This design was run with a modified .lib file in place of the original IHP SG13G2 PDK's. Gate delays, capacitances and power were changed (see the excerpt below), so these are not the results of the original IHP SG13G2. The PDK's .lef, .gds and wire RC files are unchanged.

## src/rtl/apb_master_ctrl.sv

```systemverilog
// APB4 requester: turns single valid/ready commands into SETUP/ACCESS transfers
// toward two address-decoded slaves and returns data/error on a response port.
module apb_master_ctrl #(
    parameter int                    ADDR_WIDTH     = 32,
    parameter int                    DATA_WIDTH     = 32,
    parameter logic [ADDR_WIDTH-1:0] A_START_SLAVE0 = 'h0000_1000,
    parameter logic [ADDR_WIDTH-1:0] A_END_SLAVE0   = 'h0000_1FFF,
    parameter logic [ADDR_WIDTH-1:0] A_START_SLAVE1 = 'h0000_2000,
    parameter logic [ADDR_WIDTH-1:0] A_END_SLAVE1   = 'h0000_2FFF,
    parameter int                    TIMEOUT_CYCLES = 16
) (
    input  logic                  PCLK,
    input  logic                  PRESETn,
    input  logic                  cmd_valid,
    output logic                  cmd_ready,
    input  logic                  cmd_write,
    input  logic [ADDR_WIDTH-1:0] cmd_addr,
    input  logic [DATA_WIDTH-1:0] cmd_wdata,
    input  logic [3:0]            cmd_strb,
    input  logic [2:0]            cmd_prot,
    output logic                  rsp_valid,
    input  logic                  rsp_ready,
    output logic [DATA_WIDTH-1:0] rsp_rdata,
    output logic                  rsp_err,
    output logic                  PSEL_S0,
    output logic                  PSEL_S1,
    output logic                  PENABLE,
    output logic                  PWRITE,
    output logic [ADDR_WIDTH-1:0] PADDR,
    output logic [DATA_WIDTH-1:0] PWDATA,
    output logic [3:0]            PSTRB,
    output logic [2:0]            PPROT,
    input  logic [DATA_WIDTH-1:0] PRDATA_S0,
    input  logic [DATA_WIDTH-1:0] PRDATA_S1,
    input  logic                  PREADY_S0,
    input  logic                  PREADY_S1,
    input  logic                  PSLVERR_S0,
    input  logic                  PSLVERR_S1
);

    // A zero TIMEOUT_CYCLES would give a zero-width counter, so keep one bit.
    localparam int CNT_W = (TIMEOUT_CYCLES > 0) ? $clog2(TIMEOUT_CYCLES + 1) : 1;
    localparam logic [CNT_W-1:0] TO_LAST = CNT_W'((TIMEOUT_CYCLES > 0) ? TIMEOUT_CYCLES - 1 : 0);

    typedef enum logic [1:0] {IDLE, SETUP, ACCESS, RESP} state_t;

    state_t                  state;
    logic [CNT_W-1:0]        to_cnt;
    logic                    hit_s0;
    logic                    hit_s1;
    logic                    sel_ready;
    logic                    sel_slverr;
    logic [DATA_WIDTH-1:0]   sel_rdata;
    logic                    timeout_hit;

    always_comb begin
        hit_s0      = (cmd_addr >= A_START_SLAVE0) && (cmd_addr <= A_END_SLAVE0);
        hit_s1      = (cmd_addr >= A_START_SLAVE1) && (cmd_addr <= A_END_SLAVE1);
        sel_ready   = PSEL_S1 ? PREADY_S1  : PREADY_S0;
        sel_slverr  = PSEL_S1 ? PSLVERR_S1 : PSLVERR_S0;
        sel_rdata   = PSEL_S1 ? PRDATA_S1  : PRDATA_S0;
        timeout_hit = (TIMEOUT_CYCLES != 0) && (to_cnt == TO_LAST);
    end

    always_ff @(posedge PCLK or negedge PRESETn) begin
        if (!PRESETn) begin
            state     <= IDLE;
            to_cnt    <= '0;
            cmd_ready <= 1'b0;
            rsp_valid <= 1'b0;
            rsp_rdata <= '0;
            rsp_err   <= 1'b0;
            PSEL_S0   <= 1'b0;
            PSEL_S1   <= 1'b0;
            PENABLE   <= 1'b0;
            PWRITE    <= 1'b0;
            PADDR     <= '0;
            PWDATA    <= '0;
            PSTRB     <= '0;
            PPROT     <= '0;
        end else begin
            case (state)
                IDLE: begin
                    cmd_ready <= 1'b1;
                    if (cmd_valid && cmd_ready) begin
                        cmd_ready <= 1'b0;
                        PADDR     <= cmd_addr;
                        PWDATA    <= cmd_wdata;
                        PWRITE    <= cmd_write;
                        PSTRB     <= cmd_write ? cmd_strb : 4'b0000;
                        PPROT     <= cmd_prot;
                        to_cnt    <= '0;
                        if (hit_s0 || hit_s1) begin
                            PSEL_S0 <= hit_s0;
                            PSEL_S1 <= hit_s1 && !hit_s0;
                            state   <= SETUP;
                        end else begin
                            // Unmapped address: answer at once without touching the bus.
                            rsp_valid <= 1'b1;
                            rsp_err   <= 1'b1;
                            rsp_rdata <= '0;
                            state     <= RESP;
                        end
                    end
                end
                SETUP: begin
                    PENABLE <= 1'b1;
                    state   <= ACCESS;
                end
                ACCESS: begin
                    if (sel_ready) begin
                        PSEL_S0   <= 1'b0;
                        PSEL_S1   <= 1'b0;
                        PENABLE   <= 1'b0;
                        rsp_valid <= 1'b1;
                        rsp_err   <= sel_slverr;
                        rsp_rdata <= PWRITE ? '0 : sel_rdata;
                        state     <= RESP;
                    end else if (timeout_hit) begin
                        PSEL_S0   <= 1'b0;
                        PSEL_S1   <= 1'b0;
                        PENABLE   <= 1'b0;
                        rsp_valid <= 1'b1;
                        rsp_err   <= 1'b1;
                        rsp_rdata <= '0;
                        state     <= RESP;
                    end else if (TIMEOUT_CYCLES != 0) begin
                        to_cnt <= to_cnt + 1'b1;
                    end
                end
                RESP: begin
                    if (rsp_ready) begin
                        rsp_valid <= 1'b0;
                        cmd_ready <= 1'b1;
                        state     <= IDLE;
                    end
                end
                default: state <= IDLE;
            endcase
        end
    end

endmodule
```

## config.mk

```make
export PLATFORM = ihp-sg13g2
export DESIGN_NAME = apb_master_ctrl
export DESIGN_NICKNAME = d
export VERILOG_FILES = /design/src/rtl/apb_master_ctrl.sv
export SDC_FILE = /design/constraint.sdc
export NUM_CORES = 1
export LEC_CHECK = 0
export ABC_CLOCK_PERIOD_IN_PS = 1000
export BUFFER_PORTS_ARGS = -buffer_cell sg13g2_buf_2
export CORE_ASPECT_RATIO = 1.2
export CORE_UTILIZATION = 48
export CTS_BUF_LIST = sg13g2_buf_16
export CTS_CLUSTER_SIZE = 5
export DETAILED_ROUTE_END_ITERATION = 10
export LIB_FILES = /design/modified/sg13g2_stdcell_typ_1p20V_25C.lib
export PLACE_DENSITY = 0.8
export SETUP_SLACK_MARGIN = 0.4
export SLEW_MARGIN = 10
export SYNTH_ARGS = -nofsm -noshare
export SYNTH_HDL_FRONTEND = slang
export SYNTH_SLANG_ARGS = --single-unit
```

## constraint.sdc

```tcl
create_clock -name PCLK -period 1 [get_ports PCLK]
set_clock_uncertainty 0.05 [all_clocks]
set_input_delay 0.15 -clock PCLK [delete_from_list [all_inputs] [get_ports PCLK]]
set_output_delay 0.15 -clock PCLK [all_outputs]
set_load 0.03 [all_outputs]
```

## ihp-sg13g2_excerpts/config.mk

```make
# From ihp-sg13g2/config.mk (excerpt)
# A value set with ?= is a default, which the design's own settings replace.
export DONT_USE_CELLS += \
sg13g2_lgcp_1 \
sg13g2_sighold \
sg13g2_slgcp_1 \
sg13g2_dfrbp_2
export CORE_MARGIN ?= 17.5
export PLACE_DENSITY ?= 0.65
export MIN_ROUTING_LAYER    ?= Metal2
export MAX_ROUTING_LAYER    ?= Metal5
```

## ihp-sg13g2_excerpts/tech.lef

```lef
# From ihp-sg13g2/lef/sg13g2_tech.lef (excerpt)
LAYER Metal1
  TYPE ROUTING ;
  DIRECTION HORIZONTAL ;
  PITCH 0.42 ;
  WIDTH 0.16 ;
END Metal1
LAYER Metal2
  TYPE ROUTING ;
  DIRECTION VERTICAL ;
  PITCH 0.48 ;
  WIDTH 0.20 ;
END Metal2
LAYER Metal3
  TYPE ROUTING ;
  DIRECTION HORIZONTAL ;
  PITCH 0.42 ;
  WIDTH 0.20 ;
END Metal3
LAYER Metal4
  TYPE ROUTING ;
  DIRECTION VERTICAL ;
  PITCH 0.48 ;
  WIDTH 0.20 ;
END Metal4
LAYER Metal5
  TYPE ROUTING ;
  DIRECTION HORIZONTAL ;
  PITCH 0.42 ;
  WIDTH 0.20 ;
END Metal5
# From ihp-sg13g2/lef/sg13g2_stdcell.lef (excerpt)
SITE CoreSite
  CLASS CORE ;
  SIZE 0.48 BY 3.78 ;
END CoreSite
```

## ihp-sg13g2_excerpts/setRC.tcl

```tcl
# From ihp-sg13g2/setRC.tcl (excerpt)
# Resistance in kohm and capacitance in pF, per um of wire. Final timing uses extracted values instead.
set_layer_rc -layer Metal2 -resistance 2.53519E-03 -capacitance 1.69121E-04
set_layer_rc -layer Metal3 -resistance 1.54329E-03 -capacitance 1.82832E-04
set_layer_rc -layer Metal4 -resistance 6.31424E-04 -capacitance 1.66454E-04
set_layer_rc -layer Metal5 -resistance 6.84051E-04 -capacitance 8.57431E-05
set_wire_rc -signal -resistance 2.07259E-03 -capacitance 1.73072E-04
set_wire_rc -clock -resistance 2.48603E-03 -capacitance 1.44812E-04
```

## ihp-sg13g2_excerpts/modified/cells.lib

```liberty
/* modified .lib (not the original values) */
/* An excerpt, not the whole library; the values are the modified ones that the flow read. Cells:
   for some kinds of gate, the type with the most total area after synthesis of the first run. Some
   cells of the worst setup path after layout of the first run are included. Delay tables are given
   for some arcs of that path, cut to the rows and columns near its slews and loads. Of an arc's
   conditions, only those that set its delay on the path are kept. The other tables are samples, cut
   to their first index points. Other cells, attributes and tables are omitted. */
/* /design/modified/sg13g2_stdcell_typ_1p20V_25C.lib (modified) */
library (sg13g2_stdcell_typ_1p20V_25C) {
  delay_model : table_lookup;
  capacitive_load_unit (1,pf);
  leakage_power_unit : "1pW";
  time_unit : "1ns";
  voltage_unit : "1V";
  input_threshold_pct_fall : 50;
  input_threshold_pct_rise : 50;
  nom_voltage : 1.2;
  output_threshold_pct_fall : 50;
  output_threshold_pct_rise : 50;
  slew_lower_threshold_pct_fall : 20;
  slew_lower_threshold_pct_rise : 20;
  slew_upper_threshold_pct_fall : 80;
  slew_upper_threshold_pct_rise : 80;
  power_lut_template (POWER_7x7ds1) {
    variable_1 : input_transition_time;
    variable_2 : total_output_net_capacitance;
  }
  lu_table_template (TIMING_DELAY_7x7ds1) {
    variable_1 : input_net_transition;
    variable_2 : total_output_net_capacitance;
  }
  power_lut_template (passive_POWER_7x1ds1) {
    variable_1 : input_transition_time;
  }
  cell (sg13g2_a21oi_1) {
    area : 9.072;
    cell_leakage_power : 185.453;
    pin (Y) {
      direction : "output";
      function : "!((A1*A2)+B1)";
    }
    pin (A1) {
      direction : "input";
      capacitance : 0.00358656;
    }
    pin (A2) {
      direction : "input";
      capacitance : 0.00362889;
    }
    pin (B1) {
      direction : "input";
      capacitance : 0.00342517;
    }
  }
  cell (sg13g2_a21oi_2) {
    area : 14.5152;
    pin (Y) {
      direction : "output";
      function : "!((A1*A2)+B1)";
      timing () {
        related_pin : "B1";
        timing_sense : negative_unate;
        timing_type : combinational;
        when : "(A1 * !A2)";
        cell_rise (TIMING_DELAY_7x7ds1) {
          index_1 ("0.0186, 0.0966, 0.174");
          index_2 ("0.001, 0.0468, 0.078");
          values ( \
            "0.0285414, 0.125811, 0.19009", \
            "0.0468986, 0.150828, 0.215273", \
            "0.0576299, 0.174898, 0.240091" \
          );
        }
      }
    }
    pin (A1) {
      direction : "input";
      capacitance : 0.00691752;
    }
    pin (A2) {
      direction : "input";
      capacitance : 0.00723553;
    }
    pin (B1) {
      direction : "input";
      capacitance : 0.00671173;
    }
  }
  cell (sg13g2_and4_1) {
    area : 14.5152;
    cell_leakage_power : 205.077;
    pin (X) {
      direction : "output";
      function : "(A*B*C*D)";
      timing () {
        related_pin : "A";
        timing_sense : positive_unate;
        timing_type : combinational;
        cell_rise (TIMING_DELAY_7x7ds1) {
          index_1 ("0.0186, 0.0966");
          index_2 ("0.001, 0.0234");
          values ( \
            "0.0773724, 0.133722", \
            "0.0978248, 0.154641" \
          );
        }
      }
    }
    pin (A) {
      direction : "input";
      capacitance : 0.0020854;
    }
    pin (B) {
      direction : "input";
      capacitance : 0.0021963;
    }
    pin (C) {
      direction : "input";
      capacitance : 0.00219225;
    }
    pin (D) {
      direction : "input";
      capacitance : 0.00219925;
    }
  }
  cell (sg13g2_buf_1) {
    area : 7.2576;
    cell_leakage_power : 195.261;
    pin (X) {
      direction : "output";
      function : "A";
    }
    pin (A) {
      direction : "input";
      capacitance : 0.00205968;
    }
  }
  cell (sg13g2_buf_4) {
    area : 14.5152;
    pin (X) {
      direction : "output";
      function : "A";
      timing () {
        related_pin : "A";
        timing_sense : positive_unate;
        timing_type : combinational;
        cell_rise (TIMING_DELAY_7x7ds1) {
          index_1 ("0.0186, 0.0966, 0.174");
          index_2 ("0.001, 0.0936");
          values ( \
            "0.0432262, 0.0893479", \
            "0.0686628, 0.115506", \
            "0.0866621, 0.135014" \
          );
        }
      }
    }
    pin (A) {
      direction : "input";
      capacitance : 0.00336896;
    }
  }
  cell (sg13g2_dfrbpq_1) {
    area : 48.9888;
    cell_leakage_power : 433.939;
    pin (Q) {
      direction : "output";
      function : "IQ";
    }
    pin (CLK) {
      direction : "input";
      capacitance : 0.00252041;
      internal_power () {
        rise_power (passive_POWER_7x1ds1) {
          index_1 ("0.0186, 0.0966");
          values ( \
            "0.00905838, 0.00874161" \
          );
        }
      }
    }
    pin (D) {
      direction : "input";
      capacitance : 0.00129185;
    }
    pin (RESET_B) {
      direction : "input";
      capacitance : 0.00462886;
    }
    ff (IQ,IQN) {
      clear : "RESET_B'";
      clocked_on : "CLK";
      next_state : "D";
    }
  }
  cell (sg13g2_dfrbpq_2) {
    area : 50.8032;
    pin (Q) {
      direction : "output";
      function : "IQ";
      timing () {
        related_pin : "CLK";
        timing_sense : non_unate;
        timing_type : rising_edge;
        cell_rise (TIMING_DELAY_7x7ds1) {
          index_1 ("0.0186, 0.0966");
          index_2 ("0.001, 0.0468");
          values ( \
            "0.128959, 0.184219", \
            "0.157872, 0.213124" \
          );
        }
      }
    }
    pin (CLK) {
      direction : "input";
      capacitance : 0.00252894;
    }
    pin (D) {
      direction : "input";
      capacitance : 0.00129518;
    }
    pin (RESET_B) {
      direction : "input";
      capacitance : 0.00466896;
    }
    ff (IQ,IQN) {
      clear : "RESET_B'";
      clocked_on : "CLK";
      next_state : "D";
    }
  }
  cell (sg13g2_inv_1) {
    area : 5.4432;
    cell_leakage_power : 85.0543;
    pin (Y) {
      direction : "output";
      function : "!(A)";
      timing () {
        related_pin : "A";
        timing_sense : negative_unate;
        timing_type : combinational;
        cell_rise (TIMING_DELAY_7x7ds1) {
          index_1 ("0.0186, 0.0966, 0.174");
          index_2 ("0.001, 0.0234");
          values ( \
            "0.0185082, 0.0764072", \
            "0.0358501, 0.114641", \
            "0.0445134, 0.144927" \
          );
        }
      }
    }
    pin (A) {
      direction : "input";
      capacitance : 0.00306817;
    }
  }
  cell (sg13g2_mux2_1) {
    area : 18.144;
    cell_leakage_power : 246.339;
    pin (X) {
      direction : "output";
      function : "(!S*A0)+(S*A1)";
      internal_power () {
        related_pin : "S";
        rise_power (POWER_7x7ds1) {
          index_1 ("0.0186, 0.0966");
          index_2 ("0.001, 0.0234, 0.039");
          values ( \
            "0.00825986, 0.00860621, 0.00863123", \
            "0.00817674, 0.00850552, 0.00855867" \
          );
        }
      }
    }
    pin (A0) {
      direction : "input";
      capacitance : 0.00294738;
    }
    pin (A1) {
      direction : "input";
      capacitance : 0.00305769;
    }
    pin (S) {
      direction : "input";
      capacitance : 0.00535333;
    }
  }
  cell (sg13g2_mux2_2) {
    area : 19.9584;
    pin (X) {
      direction : "output";
      function : "(!S*A0)+(S*A1)";
      timing () {
        related_pin : "S";
        timing_sense : negative_unate;
        timing_type : combinational;
        when : "(A0 * !A1)";
        cell_fall (TIMING_DELAY_7x7ds1) {
          index_1 ("0.0186, 0.0966, 0.174");
          index_2 ("0.001, 0.0468, 0.078");
          values ( \
            "0.103974, 0.15506, 0.179784", \
            "0.125656, 0.176906, 0.201502", \
            "0.139506, 0.190629, 0.215334" \
          );
        }
      }
    }
    pin (A0) {
      direction : "input";
      capacitance : 0.0029384;
    }
    pin (A1) {
      direction : "input";
      capacitance : 0.00304779;
    }
    pin (S) {
      direction : "input";
      capacitance : 0.00534471;
    }
  }
  cell (sg13g2_nand2b_1) {
    area : 9.072;
    cell_leakage_power : 204.503;
    pin (Y) {
      direction : "output";
      function : "!(!A_N*B)";
    }
    pin (A_N) {
      direction : "input";
      capacitance : 0.00237671;
    }
    pin (B) {
      direction : "input";
      capacitance : 0.00320689;
    }
  }
  cell (sg13g2_nand3_1) {
    area : 9.072;
    pin (Y) {
      direction : "output";
      function : "!(A*B*C)";
      timing () {
        related_pin : "C";
        timing_sense : negative_unate;
        timing_type : combinational;
        cell_rise (TIMING_DELAY_7x7ds1) {
          index_1 ("0.0186, 0.0966");
          index_2 ("0.001, 0.0234");
          values ( \
            "0.0276202, 0.0843868", \
            "0.0543432, 0.122841" \
          );
        }
      }
    }
    pin (A) {
      direction : "input";
      capacitance : 0.00305256;
    }
    pin (B) {
      direction : "input";
      capacitance : 0.00319006;
    }
    pin (C) {
      direction : "input";
      capacitance : 0.00315792;
    }
  }
  cell (sg13g2_nor2b_1) {
    area : 9.072;
    cell_leakage_power : 127.653;
    pin (Y) {
      direction : "output";
      function : "!(A+!B_N)";
      timing () {
        related_pin : "A";
        timing_sense : negative_unate;
        timing_type : combinational;
        cell_rise (TIMING_DELAY_7x7ds1) {
          index_1 ("0.0186, 0.0966");
          index_2 ("0.001, 0.0234, 0.039");
          values ( \
            "0.0268447, 0.127747, 0.196275", \
            "0.0442731, 0.154554, 0.223169" \
          );
        }
      }
    }
    pin (A) {
      direction : "input";
      capacitance : 0.00283578;
    }
    pin (B_N) {
      direction : "input";
      capacitance : 0.00219795;
    }
  }
  cell (sg13g2_o21ai_1) {
    area : 9.072;
    cell_leakage_power : 134.238;
    pin (Y) {
      direction : "output";
      function : "!((A1+A2)*B1)";
      timing () {
        related_pin : "A1";
        timing_sense : negative_unate;
        timing_type : combinational;
        cell_rise (TIMING_DELAY_7x7ds1) {
          index_1 ("0.0186, 0.0966");
          index_2 ("0.001, 0.0234, 0.039");
          values ( \
            "0.0588205, 0.196792, 0.291266", \
            "0.0839065, 0.225308, 0.320031" \
          );
        }
      }
      internal_power () {
        related_pin : "B1";
        rise_power (POWER_7x7ds1) {
          index_1 ("0.0186, 0.0966, 0.174");
          index_2 ("0.001, 0.0234, 0.039");
          values ( \
            "0.00132913, 0.00173218, 0.0017262", \
            "0.00120876, 0.00154695, 0.00157753", \
            "0.00132513, 0.00143342, 0.00154043" \
          );
        }
      }
    }
    pin (A1) {
      direction : "input";
      capacitance : 0.00397843;
    }
    pin (A2) {
      direction : "input";
      capacitance : 0.00394191;
    }
    pin (B1) {
      direction : "input";
      capacitance : 0.00378736;
    }
  }
  cell (sg13g2_or3_1) {
    area : 12.7008;
    cell_leakage_power : 193.858;
    pin (X) {
      direction : "output";
      function : "(A+B+C)";
      timing () {
        related_pin : "A";
        timing_sense : positive_unate;
        timing_type : combinational;
        cell_rise (TIMING_DELAY_7x7ds1) {
          index_1 ("0.0186, 0.0966, 0.174");
          index_2 ("0.001, 0.0234, 0.039");
          values ( \
            "0.0677842, 0.138807, 0.184702", \
            "0.110714, 0.182151, 0.228004", \
            "0.139901, 0.212484, 0.258298" \
          );
        }
      }
    }
    pin (A) {
      direction : "input";
      capacitance : 0.00313902;
    }
    pin (B) {
      direction : "input";
      capacitance : 0.00305843;
    }
    pin (C) {
      direction : "input";
      capacitance : 0.00290773;
    }
  }
  cell (sg13g2_xor2_1) {
    area : 14.5152;
    cell_leakage_power : 242.11;
    pin (X) {
      direction : "output";
      function : "(A^B)";
      timing () {
        related_pin : "A";
        timing_sense : non_unate;
        timing_type : combinational;
        cell_rise (TIMING_DELAY_7x7ds1) {
          index_1 ("0.0186, 0.0966, 0.174");
          index_2 ("0.001, 0.0234, 0.039");
          values ( \
            "0.0640116, 0.207827, 0.306326", \
            "0.0952002, 0.243906, 0.342725", \
            "0.114287, 0.274277, 0.373923" \
          );
        }
      }
    }
    pin (A) {
      direction : "input";
      capacitance : 0.00528565;
    }
    pin (B) {
      direction : "input";
      capacitance : 0.00472476;
    }
  }
}
```

(results with the modified .lib)
; Yosys cells after proc, flatten, opt, wreduce, memory -nomap -nowiden
; Index checks and enable logic that the tools add are counted.
[totals]
ff_bits = 117
elab_cells = 89
out_inout_bits = 110
inputBits = 144
[classes]
n_addsub = 1
reduce_logical = 19
n_eq_ne = 11
order_cmp = 4
mux = 40
[op_table]
columns = op, count
row1 = $mux 32, 6
row2 = $pmux 32 s2, 1
row3 = $ge 32x13->1 const B, 1
row4 = $ge 32x14->1 const B, 1
row5 = $le 32x13->1 const B, 1
row6 = $le 32x14->1 const B, 1
row7 = $mux 1, 16
row8 = $mux 5, 3
row9 = $ne 2x2->1 const B, 6
row10 = $reduce_and 4->1, 3
row11 = $mux 2, 5
row12 = $pmux 1 s2, 5
row13 = $pmux 5 s2, 1
row14 = $pmux 2 s4, 1
row15 = $reduce_and 2->1, 3
row16 = $reduce_bool 2->1, 3
row17 = $add 5x1->5 const B, 1
row18 = $eq 5x4->1 const B, 1
row19 = $reduce_and 5->1, 1
row20 = $eq 2x2->1 const B, 2
row21 = $logic_and 1x1->1, 4
row22 = $mux 4, 1
row23 = $ne 3x3->1 const B, 1
row24 = $pmux 1 s3, 1
row25 = other kinds (6), 6

; Logic depth before layout (Yosys ltp)
; Gate-level depths: netlist of the first run.
[depth]
ltp_word = 7
ltp_mapped = 9

; Least setup slack after synthesis of the first run
; Ideal clock, no wire load.
[synth_timing]
kind = register to register
startpoint = register PSEL_S1
endpoint = register to_cnt[1]
t_arrival_ns = 0.797
stages_incl_launch_ff = 8
required_ns = 0.859
slack_ns = 0.062
path_cell_list = dfrbpq_1 buf_8 mux2_1 buf_4 a21oi_2 nand3_1 or3_1 nand4_1
[synth_between]
elab_chain_cells = 3
[synth_rtl]
columns = item, line
row1 = start: declaration, 26  ; output logic PSEL_S1,
row2 = start signal: assignment, 95  ; PSEL_S1 <= hit_s1 && !hit_s0;
row3 = $mux 1, 59  ; sel_ready = PSEL_S1 ? PREADY_S1 : PREADY_S0;
row4 = $ne 2x2->1 (no line), n/a
row5 = $reduce_and 4->1 (no line), n/a
row6 = end signal: assignment, 128  ; to_cnt <= to_cnt + 1'b1;
row7 = end: declaration, 48  ; logic [CNT_W-1:0] to_cnt;
; No other way between the ends.
; A chain may end at the register's enable or synchronous reset.

; Worst setup path after layout of the first run
; Same ends and word-level chain as after synthesis.

; Cells and area after synthesis of the first run, for the excerpt's cell types
[synth_cells_by_type]
columns = lib_cell, count, total_area_um2
row1 = dfrbpq_1, 117, 5731.7
row2 = mux2_1, 70, 1270.1
row3 = o21ai_1, 49, 444.5
row4 = a21oi_1, 35, 317.5
row5 = nand2b_1, 34, 308.4
row6 = nor2b_1, 34, 308.4
row7 = buf_1, 17, 123.4
row8 = nand3_1, 6, 54.4
row9 = inv_1, 7, 38.1
row10 = and4_1, 2, 29.0
row11 = a21oi_2, 1, 14.5
row12 = buf_4, 1, 14.5
row13 = xor2_1, 1, 14.5
row14 = or3_1, 1, 12.7
row15 = other types (15), 68, 680.1
row16 = all cells, 443, 9362.0

; Cell delays on the worst setup path of the routed design of the first run
; Loads are pin plus wire capacitance. Wire resistance can move a delay away from a plain table lookup.
[layout_path_start]
kind = register to register
launch_clk_at_ns = 0.1559
[layout_arcs]
columns = lib_cell, pins, edges, input_wire_delay_ns, input_slew_ns, output_load_pF, cell_delay_ns, out_arrival_ns
row1 = dfrbpq_2, CLK to Q, rise to rise, 0.0000, 0.0120, 0.0158, 0.1443, 0.3002
row2 = mux2_2, S to X, rise to fall, 0.0001, 0.0347, 0.0164, 0.1256, 0.4259
row3 = a21oi_2, B1 to Y, fall to rise, 0.0002, 0.0356, 0.0127, 0.0577, 0.4838
row4 = buf_4, A to X, rise to rise, 0.0002, 0.0549, 0.0424, 0.0757, 0.5597
row5 = nand3_1, A to Y, rise to fall, 0.0002, 0.0352, 0.0034, 0.0564, 0.6163
row6 = buf_1, A to X, fall to fall, 0.0000, 0.0522, 0.0100, 0.0544, 0.6707
row7 = buf_1, A to X, fall to fall, 0.0002, 0.0246, 0.0114, 0.0492, 0.7201
row8 = nand3_1, C to Y, fall to rise, 0.0002, 0.0267, 0.0092, 0.0515, 0.7718
row9 = nand4_1, B to Y, rise to fall, 0.0002, 0.0496, 0.0052, 0.1011, 0.8730
[layout_path_end]
t_arrival_ns = 0.8731
required_ns = 1.0002
slack_ns = 0.1271

(results with the modified .lib)
==> results of run 1 <==
==> layout by cell type, fill, tap and decap left out, types with 35 or more instances in the layout <==
cell and count:
buf_4 36, buf_2 225, o21ai_1 49, dfrbpq_2 35
dfrbpq_1 82, mux2_1 69, buf_16 69, buf_1 55
==> path summary, 6_finish.rpt <==
path / from / endpoint / slack [ns] / depth (start not counted)
hold / removal: cmd_wdata[11] / PWDATA[11] / 0.07 / 2
setup reg to reg: PSEL_S1 / to_cnt[1] / 0.13 / 8
hold reg to reg: to_cnt[3] / to_cnt[3] / 0.16 / 2
setup / recovery: PSEL_S1 / to_cnt[1] / 0.13 / 8
max in group asynchronous: PRESETn / PWDATA[8] / 0.50 / 3
min in group asynchronous: PRESETn / rsp_err / 0.18 / 2
==> kinds of logic (layout without fill, tap and decap cells) <==
logic type / Yosys count / after routing / synth area share (%)
flops: 117 / 117 / 61.2
simple gates: 116 / 116 / 11.1
compound gates: 98 / 98 / 9.92
mux: 70 / 70 / 13.6
buf+inv: 41 / 430 / 4.03
xor+xnor: 1 / 1 / 0.155
==> through the flow <==
stage	setup WS, ns	std cells
2_1_floorplan	0.113	443
3_3_place_gp	0.0360	728
3_5_place_dp	0.0337	728
4_1_cts	0.164	817
5_1_grt	0.0799	832
6_report	0.127	832
==> report_power, final <==
group	internal [mW]	switching, mW
registers	7.71	0.939
clock network	5.57	2.27
logic	3.09	4.18
total	16.4	7.39
==> critical path: stages (launching register included) <==
cell	delay, ns
dfrbpq_2	0.14
mux2_2	0.13
a21oi_2	0.06
buf_4	0.08
nand3_1	0.06
buf_1	0.05
buf_1	0.05
nand3_1	0.05
nand4_1	0.10
==> sequential cells by signal, indices dropped and copies added (netlist names) <==
name       count
rsp_err        1
PADDR         32
rsp_valid      1
PWRITE         1
PSTRB          4
PENABLE        1
PSEL_S0        1
PWDATA        32
to_cnt         5
PPROT          3
PSEL_S1        1
state          2
cmd_ready      1
rsp_rdata     32
==> final cells by class <==
| class | instances | area (sq um) | area share, % |
|---|---|---|---|
| flip-flops and latches | 117 | 5800 | 36.3 |
| clock inverters | 11 | 59.9 | 0.375 |
| repair buffers | 362 | 4480 | 28.1 |
| clock buffers | 49 | 2220 | 13.9 |
| multi-input cells | 285 | 3370 | 21.1 |
| inverters | 8 | 49.0 | 0.307 |
==> routing by layer <==
metal	vias up	wire length [microns]	global-route usage (%)
Metal5	-	11	0
Metal4	4	1810	0.0730
Metal3	247	12300	16.6
Metal2	2479	16400	30.7
Metal1	2412	-	-
==> timing repair <==
item	in CTS	in global routing
endpoints found under the hold margin	0	0
endpoints found under the setup margin	125	160
pin swaps	12	14
setup buffers	29	15
resized for setup	120	98
==> impl_metrics.env, run 1 <==
export IMPL_status="finished, violations left"
export IMPL_violations="max-fanout violations"
export IMPL_num_vias=5142
export IMPL_cts_tree="done"
export IMPL_worstSetupStartpointType="register"
export IMPL_synth_cell_types=29
export IMPL_die_y_microns=188
export IMPL_max_freq_ghz=1.15
export IMPL_hp_class="in -> reg"
export IMPL_synth_area_sq_um=9360
export IMPL_grt_use_total_pct=11.5
export IMPL_ys_ff_latch=117
export IMPL_hold_ws_ns=0.0680
export IMPL_wl_per_cell_microns=36.7
export IMPL_clock_sinks=117
export IMPL_hold_violations=0
export IMPL_coreArea_sq_um=19200
export IMPL_fillerInstances=561
export IMPL_grt_ovfl_total=0
export IMPL_ys_warnings_count=1
export IMPL_antenna_cells=0
export IMPL_arrival_ns=0.87
export IMPL_yosysSeqAreaShare_pct=61.2
export IMPL_cap_violations=0
export IMPL_critPathCaptureType="register"
export IMPL_setup_tns_ns=0
export IMPL_postLayoutCoreUtil_pct=83.1
export IMPL_syn_avg_cell_area_sq_um=21.1
export IMPL_postPlaceCellArea_sq_um=11900
export IMPL_clockRootBuffer="buf_16"
export IMPL_grt_pass1_vias=4952
export IMPL_ys_top_cells_by_area="dfrbpq_1, mux2_1, o21ai_1, a21oi_1, nand2b_1"
export IMPL_finalSetupViolCount=0
export IMPL_drt_vias_per_instance=6.18
export IMPL_gp_congestion=0.598
export IMPL_firstDrtPassIters=4
export IMPL_antenna_found_initial=0
export IMPL_drive_above_1_share_pct=49.8
export IMPL_rows=40
export IMPL_drtIter0Drc=381
export IMPL_die_w_microns=162
export IMPL_ant_nets=0
export IMPL_netlist_top_cells_count="dfrbpq_1, mux2_1, o21ai_1"
export IMPL_area_delta_synth_final_pct=70.7
export IMPL_n_tap_cell=0
export IMPL_worst_path_max_fanout=7
export IMPL_ios=254
export IMPL_slew_headroom_pct=94.0
export IMPL_cp_data_required_time_ns=1.00
export IMPL_finalMaxSlewViolations=0
export IMPL_synth_top_area_share_pct=61.2
export IMPL_synth_largest_area_cell="dfrbpq_1"
export IMPL_synth_most_common_cell="dfrbpq_1"
export IMPL_drt_wl_total_microns=30500
export IMPL_nNetsFinal=967
export IMPL_finalCritPeriodShare_pct=87.3
export IMPL_peakVddDrop_mv=16.5
export IMPL_rsz0062_at_grt="true"
export IMPL_synth_net_count=587
export IMPL_totalPowerFinal_mw=23.8
export IMPL_grt_pass1_wl_microns=39000
export IMPL_drv_fanout=1
export IMPL_numCtsBuffers=49
export IMPL_power_density_nw_per_um2=1490
export IMPL_grt_start_max_net_pins=17
export IMPL_worstSkewPairLatency_ns=0.16
export IMPL_clockBufferDepth=3
export IMPL_synth_cells=443
export IMPL_ctsHoldBuffers=0
export IMPL_htree_num_levels=5
export IMPL_io_buffers=253
export IMPL_fin_crit_ns=0.873
export IMPL_start_util_pct=48.7
export IMPL_die_area_sq_um=30500
export IMPL_synthFlopType="dfrbpq_1"
export IMPL_timing_worst_slew_pin_value_ns=0.150
export IMPL_p_leak_nw=587
export IMPL_drc=0
export IMPL_final_area_sq_um=16000
export IMPL_path_class="reg -> reg"
export IMPL_hpwl_microns=18300
export IMPL_clk_pin_slew_worst_paths_ns=0.01
Power figures use the tool's default switching activity.
==> run 2: changes to the inputs <==
- ABC_AREA: default -> 1
- CORE_UTILIZATION: 48 -> 45
- PLACE_DENSITY: 0.8 -> 0.75
(results with the modified .lib)
==> run 2 against run 1 <==
The run ends with max-fanout violations, negative setup slack unresolved. Clock power barely moved. Cell count rose by 18%. Utilization rose by 0.94 points. Cell area rose by 12%. Flip-flop and latch count did not move. Critical path depth rose by 8. Maximum frequency fell by 13%.
==> impl_metrics.env, run 2 <==
export IMPL_status="finished, violations left"
export IMPL_violations="max-fanout violations, negative setup slack"
export IMPL_postPlaceCellArea_sq_um=12500
export IMPL_totalPowerFinal_mw=29.1
export IMPL_die_area_sq_um=33300
export IMPL_hp_class="in -> reg"
export IMPL_synth_largest_area_cell="dfrbpq_1"
export IMPL_ant_nets=0
export IMPL_timing_rr_end="cmd_ready"
export IMPL_synth_cell_types=21
export IMPL_synthFlopType="dfrbpq_1"
export IMPL_worst_path_max_fanout=3
export IMPL_io_buffers=253
export IMPL_gp_congestion=0.617
export IMPL_startpoint="state[0]"
export IMPL_wl_per_cell_microns=35.0
export IMPL_peakVddDrop_mv=32.7
export IMPL_drive_above_1_share_pct=57.7
export IMPL_worstSetupEndpoint="cmd_ready"
export IMPL_n_tap_cell=0
export IMPL_clock_sinks=117
export IMPL_ys_ff_latch=117
export IMPL_antenna_cells=0
export IMPL_slew_headroom_pct=93.7
export IMPL_clockRootBuffer="buf_16"
export IMPL_r2r_cells=16
export IMPL_drc=0
export IMPL_drtIter0Drc=352
export IMPL_path_class="reg -> reg"
export IMPL_rsz0062_at_grt="true"
export IMPL_rr_startpoint="state[0]"
export IMPL_fillerInstances=617
export IMPL_ys_top_cells_by_area="dfrbpq_1, mux2_1, nor2_1, nand2_1, a21oi_1"
export IMPL_htree_num_levels=5
export IMPL_timing_worst_slew_pin_value_ns=0.157
export IMPL_finalMaxSlewViolations=0
export IMPL_firstDrtPassIters=4
export IMPL_rrSetupSlack_ns=-0.006
export IMPL_netlist_top_cells_count="dfrbpq_1, nor2_1, nand2_1"
export IMPL_clockBufferDepth=3
export IMPL_drt_vias_per_instance=5.90
export IMPL_crit_buf_inv=12
export IMPL_ios=254
export IMPL_min_from="rsp_ready"
export IMPL_ys_warnings_count=1
export IMPL_power_density_nw_per_um2=1630
export IMPL_drt_wl_total_microns=34300
export IMPL_cap_violations=0
export IMPL_syn_avg_cell_area_sq_um=18.7
export IMPL_hpwl_microns=20000
export IMPL_mostFrequentLayoutCells="buf_2, buf_1, dfrbpq_2"
export IMPL_cp_num_cells=16
export IMPL_coreArea_sq_um=21300
export IMPL_critPathCaptureType="register"
export IMPL_final_common_cell="buf_2"
export IMPL_worstSkewPairLatency_ns=0.16
export IMPL_die_y_microns=197
export IMPL_crit_slowest_cell="dfrbpq_2"
export IMPL_arrival_ns=1.01
export IMPL_slowest_delay_ns=0.16
export IMPL_numCtsBuffers=49
export IMPL_cp_data_required_time_ns=1.01
export IMPL_max_freq_ghz=0.994
export IMPL_cts_tree="done"
export IMPL_hold_violations=0
export IMPL_die_w_microns=170
export IMPL_synth_net_count=667
export IMPL_grt_start_max_net_pins=17
export IMPL_synth_area_sq_um=9790
export IMPL_grt_ovfl_total=0
export IMPL_nNetsFinal=1116
export IMPL_grt_pass1_wl_microns=43500
export IMPL_final_area_sq_um=17900
export IMPL_num_vias=5789
export IMPL_rows=42
export IMPL_synth_cells=523
export IMPL_antenna_found_initial=0
export IMPL_setup_tns_ns=-0.00623
export IMPL_grt_pass1_vias=5715
export IMPL_finalCritPeriodShare_pct=101
export IMPL_path_cells="buf_8 -> inv_4 -> nor2_2 -> buf_1 -> buf_1 -> buf_1 -> buf_1 -> buf_1 -> buf_1 -> buf_1 -> buf_1 -> buf_1 -> buf_1 -> nand2_2 -> nand3_1 -> nand3_1"
export IMPL_p_leak_nw=671
export IMPL_area_delta_synth_final_pct=82.5
export IMPL_drv_fanout=1
export IMPL_reg_top3="PADDR: 32 flops, PWDATA: 32 flops, rsp_rdata: 32 flops"
export IMPL_grt_use_total_pct=11.8
export IMPL_yosysSeqAreaShare_pct=58.5
export IMPL_finalSetupViolCount=1
export IMPL_final_setup_worst_slack_ns=-0.00623
export IMPL_start_util_pct=46.0
export IMPL_fin_crit_ns=1.01
export IMPL_post_place_ws_ns=-0.0126
export IMPL_critical_path_top_delay_family="buffers and inverters"
export IMPL_clk_pin_slew_worst_paths_ns=0.01
export IMPL_synth_most_common_cell="dfrbpq_1"
export IMPL_synth_top_area_share_pct=58.5
export IMPL_path_common_cell="buf_1"
export IMPL_worstSetupStartpointType="register"
-- run 2: cell type report --
type / count / area (sq um) / share of cell area [%]
clock inverters: 12 / 65.3 / 0.366
multi-input cells: 357 / 3820 / 21.4
flip-flops and latches: 117 / 5880 / 32.9
repair buffers: 423 / 5700 / 31.9
clock buffers: 49 / 2220 / 12.4
inverters: 24 / 171 / 0.955
-- run 2: logic make-up (layout without fill, tap and decap cells) --
family | after synthesis | after routing | synth area share (%)
buf+inv | 49 | 508 | 4.74
flops | 117 | 117 | 58.5
compound gates | 55 | 55 | 5.21
mux | 63 | 63 | 11.7
simple gates | 239 | 239 | 19.8
-- run 2: how the worst min path moves through the flow --
| stage | to | slack (ns) | cells after the start |
|---|---|---|---|
| 2_1_floorplan | to_cnt[3] | 0.15 | 2 |
| 4_1_cts | PWDATA[30] | 0.06 | 2 |
| 3_3_place_gp | PENABLE | 0.16 | 2 |
| 6_report | state[0] | 0.07 | 2 |
| 3_5_place_dp | PENABLE | 0.16 | 2 |
| 5_1_grt | PWDATA[27] | 0.03 | 2 |
-- run 2: per-layer routing --
layer	global-route usage [%]	share of wire, %	wire length [microns]	vias up
Metal1	-	-	-	2709
Metal2	29.5	53	18200	2813
Metal3	18.1	41	14000	267
Metal4	0.767	6.4	2190	0
Metal5	0	0	0	-
-- run 2: worst register-to-register path, stage delays in order, from the launching register on --
cell,delay (ns)
dfrbpq_2,0.16
buf_8,0.05
inv_4,0.03
nor2_2,0.05
buf_1,0.04
buf_1,0.04
buf_1,0.05
buf_1,0.05
buf_1,0.05
buf_1,0.04
buf_1,0.04
buf_1,0.03
buf_1,0.03
buf_1,0.04
nand2_2,0.05
nand3_1,0.04
nand3_1,0.07
-- run 2: timing repair --
action / in CTS / in global routing
setup endpoints to repair: 118 / 207
gates cloned: 0 / 0
resized for setup: 128 / 240
hold buffers: 0 / 0
pin swaps: 14 / 23
setup buffers: 76 / 20
-- run 2: through the flow --
step           cells  hold slack (ns)  utilization [%]
3_3_place_gp     825            0.161             58.7
5_1_grt          982           0.0267             84.0
6_report         982           0.0674             84.0
4_1_cts          962           0.0552             78.0
3_5_place_dp     825            0.165             58.7
2_1_floorplan    523            0.153                -
-- run 2: where the power goes --
group	internal [mW]	switching [mW]	total (mW)
Clock	5.58	2.29	7.87
Combinational	5.52	6.42	11.9
Sequential	8.15	1.13	9.28
Total	19.2	9.85	29.1
==> run 3: changes to the inputs <==
- CAP_MARGIN: default -> 20
- GPL_TIMING_DRIVEN: default -> 0
(results with the modified .lib)
==> run 3 against run 2 <==
Combinational power about the same. Critical endpoint is now rsp_rdata[14]. First-iteration DRC count increased by 24%. Hold slack got worse by 0.0012 ns. Cell area decreased by 2.3%. Critical path depth unchanged. Worst setup slack got worse by 0.059 ns. The run still ends with max-fanout violations, negative setup slack unresolved. Largest cell class unchanged. Largest power group unchanged.
==> impl_metrics.env, run 3 (same netlist as run 2, synthesis figures left out) <==
export IMPL_status="finished, violations left"
export IMPL_violations="max-fanout violations, negative setup slack"
export IMPL_coreArea_sq_um=21300
export IMPL_drt_vias_per_instance=6.06
export IMPL_cap_violations=0
export IMPL_rsz0062_at_grt="true"
export IMPL_arrival_ns=1.08
export IMPL_use_metal3_pct=17.8
export IMPL_start_util_pct=46.0
export IMPL_n_tap_cell=0
export IMPL_slowest_delay_ns=0.14
export IMPL_fillerInstances=667
export IMPL_antenna_found_initial=0
export IMPL_grt_pass1_vias=5504
export IMPL_grt_pass1_wl_microns=42900
export IMPL_clk_pin_slew_worst_paths_ns=0.01
export IMPL_timing_worst_slew_pin_value_ns=0.180
export IMPL_num_vias=5830
export IMPL_route_metal3_wl_microns=14200
export IMPL_hold_violations=0
export IMPL_htree_num_levels=5
export IMPL_fin_crit_ns=1.07
export IMPL_worstSkewPairLatency_ns=0.16
export IMPL_mostFrequentLayoutCells="buf_2, dfrbpq_1, nor2_2, buf_16, buf_1"
export IMPL_path_cells="buf_8 -> buf_16 -> nand2_2 -> nand2_2 -> nor2_2 -> nor2b_2 -> nor2_2 -> nand2_2 -> inv_2 -> nand2_2 -> buf_8 -> buf_16 -> buf_16 -> buf_4 -> nor2_2 -> nor2_1"
export IMPL_p_leak_nw=678
export IMPL_area_delta_synth_final_pct=78.2
export IMPL_peakVddDrop_mv=34.2
export IMPL_critPathCaptureType="register"
export IMPL_clockRootBuffer="buf_16"
export IMPL_slew_headroom_pct=92.8
export IMPL_worstSetupStartpointType="register"
export IMPL_wl_per_cell_microns=36.0
export IMPL_path_class="reg -> reg"
export IMPL_grt_start_max_net_pins=17
export IMPL_postLayoutCoreUtil_pct=82.0
export IMPL_drt_wl_total_microns=34600
export IMPL_grt_ovfl_total=0
export IMPL_grt_use_total_pct=11.7
export IMPL_numCtsBuffers=49
export IMPL_cp_data_required_time_ns=1.02
export IMPL_wl_metal2_microns=18100
export IMPL_metal4_usage_pct=0.282
export IMPL_ctsHoldBuffers=0
export IMPL_clockBufferDepth=3
export IMPL_ant_nets=0
export IMPL_ios=254
export IMPL_final_common_cell="buf_2"
export IMPL_finalMaxSlewViolations=0
export IMPL_firstDrtPassIters=5
export IMPL_clock_sinks=117
export IMPL_hp_class="in -> reg"
export IMPL_crit_slowest_cell="dfrbpq_2"
export IMPL_drv_fanout=1
export IMPL_die_area_sq_um=33300
export IMPL_gp_congestion=0.603
export IMPL_die_w_microns=170
export IMPL_nNetsFinal=1097
export IMPL_grt_busiest_layer="Metal2"
export IMPL_worst_path_max_fanout=5
export IMPL_power_density_nw_per_um2=1670
export IMPL_path_common_cell="nand2_2"
export IMPL_finalCritPeriodShare_pct=107
export IMPL_max_freq_ghz=0.939
export IMPL_rows=42
export IMPL_cts_tree="done"
export IMPL_metal4WireLength_microns=2250
export IMPL_grtUsagemetal2_pct=29.9
export IMPL_drtIter0Drc=438
export IMPL_reg_top3="PADDR: 32 flops, PWDATA: 32 flops, rsp_rdata: 32 flops"
export IMPL_antenna_cells=0
export IMPL_die_y_microns=197
export IMPL_final_setup_worst_slack_ns=-0.0653
export IMPL_io_buffers=253
export IMPL_drc=0
export IMPL_post_place_ws_ns=-0.254
export IMPL_drive_above_1_share_pct=55.3
export IMPL_hpwl_microns=20600
export IMPL_finalSetupViolCount=32
## run 3: cell types whose count changed in the layout (fill, tap and decap cells not counted), sizes merged
| cell | delta |
|---|---|
| buf | -19 |
| inv | -1 |
## run 3: worst max-delay path: cells and delay by family, from the launching register on
family | cells | cell delay (ns)
AND/OR/NAND/NOR | 9 | 0.48
flip-flops | 1 | 0.14
buffers and inverters | 7 | 0.31
## run 3: cell type report
class | instances | area (sq um) | area share [%]
Sequential cell | 117 | 5800 | 33.2
Multi-Input combinational cell | 357 | 3840 | 22.0
Inverter | 24 | 180 | 1.03
Timing Repair Buffer | 379 | 4640 | 26.6
Clock inverter | 11 | 59.9 | 0.343
Clock buffer | 49 | 2220 | 12.7
Buffer | 25 | 706 | 4.05
## run 3: final timing paths
check | endpoint | start | cells past startpoint | slack (ns)
min in group asynchronous | to_cnt[1] | PRESETn | 2 | 0.16
max in group asynchronous | PWDATA[13] | PRESETn | 4 | 0.39
max | rsp_rdata[14] | PSEL_S1 | 16 | -0.07
max reg2reg | rsp_rdata[14] | PSEL_S1 | 16 | -0.07
min reg2reg | rsp_rdata[25] | rsp_rdata[25] | 2 | 0.17
min | state[0] | rsp_ready | 2 | 0.07
## run 3: repair_timing
action | in CTS | in global routing
setup buffers | 46 | 36
setup endpoints to repair | 140 | 168
resized for setup | 96 | 169
pin swaps | 17 | 38
## run 3: layer usage
layer,share of wire [%],up-vias
Metal5,0.023,-
Metal4,6.5,2
Metal3,41,314
Metal2,52,2834
Metal1,-,2680
## run 3: power by group
group / internal (mW) / switching [mW]
combinational: 5.45 / 6.69
sequential: 8.00 / 1.05
clock: 5.57 / 2.30
## run 3: stage by stage
| step | power (mW) | hold slack (ns) | std cells | setup TNS, ns | cell area [sq um] |
|---|---|---|---|---|---|
| finish | 29.1 | 0.0662 | 962 | -0.692 | 17400 |
| floorplan | 14.1 | 0.153 | 523 | 0 | 10100 |
| CTS | 26.4 | 0.0559 | 926 | 0 | 16200 |
| detailed placement | 17.1 | 0.166 | 820 | -17.73 | 12800 |
| global placement | 16.6 | 0.162 | 776 | -15.39 | 12400 |
| global route | 30.1 | 0.0446 | 962 | -1.78 | 17400 |
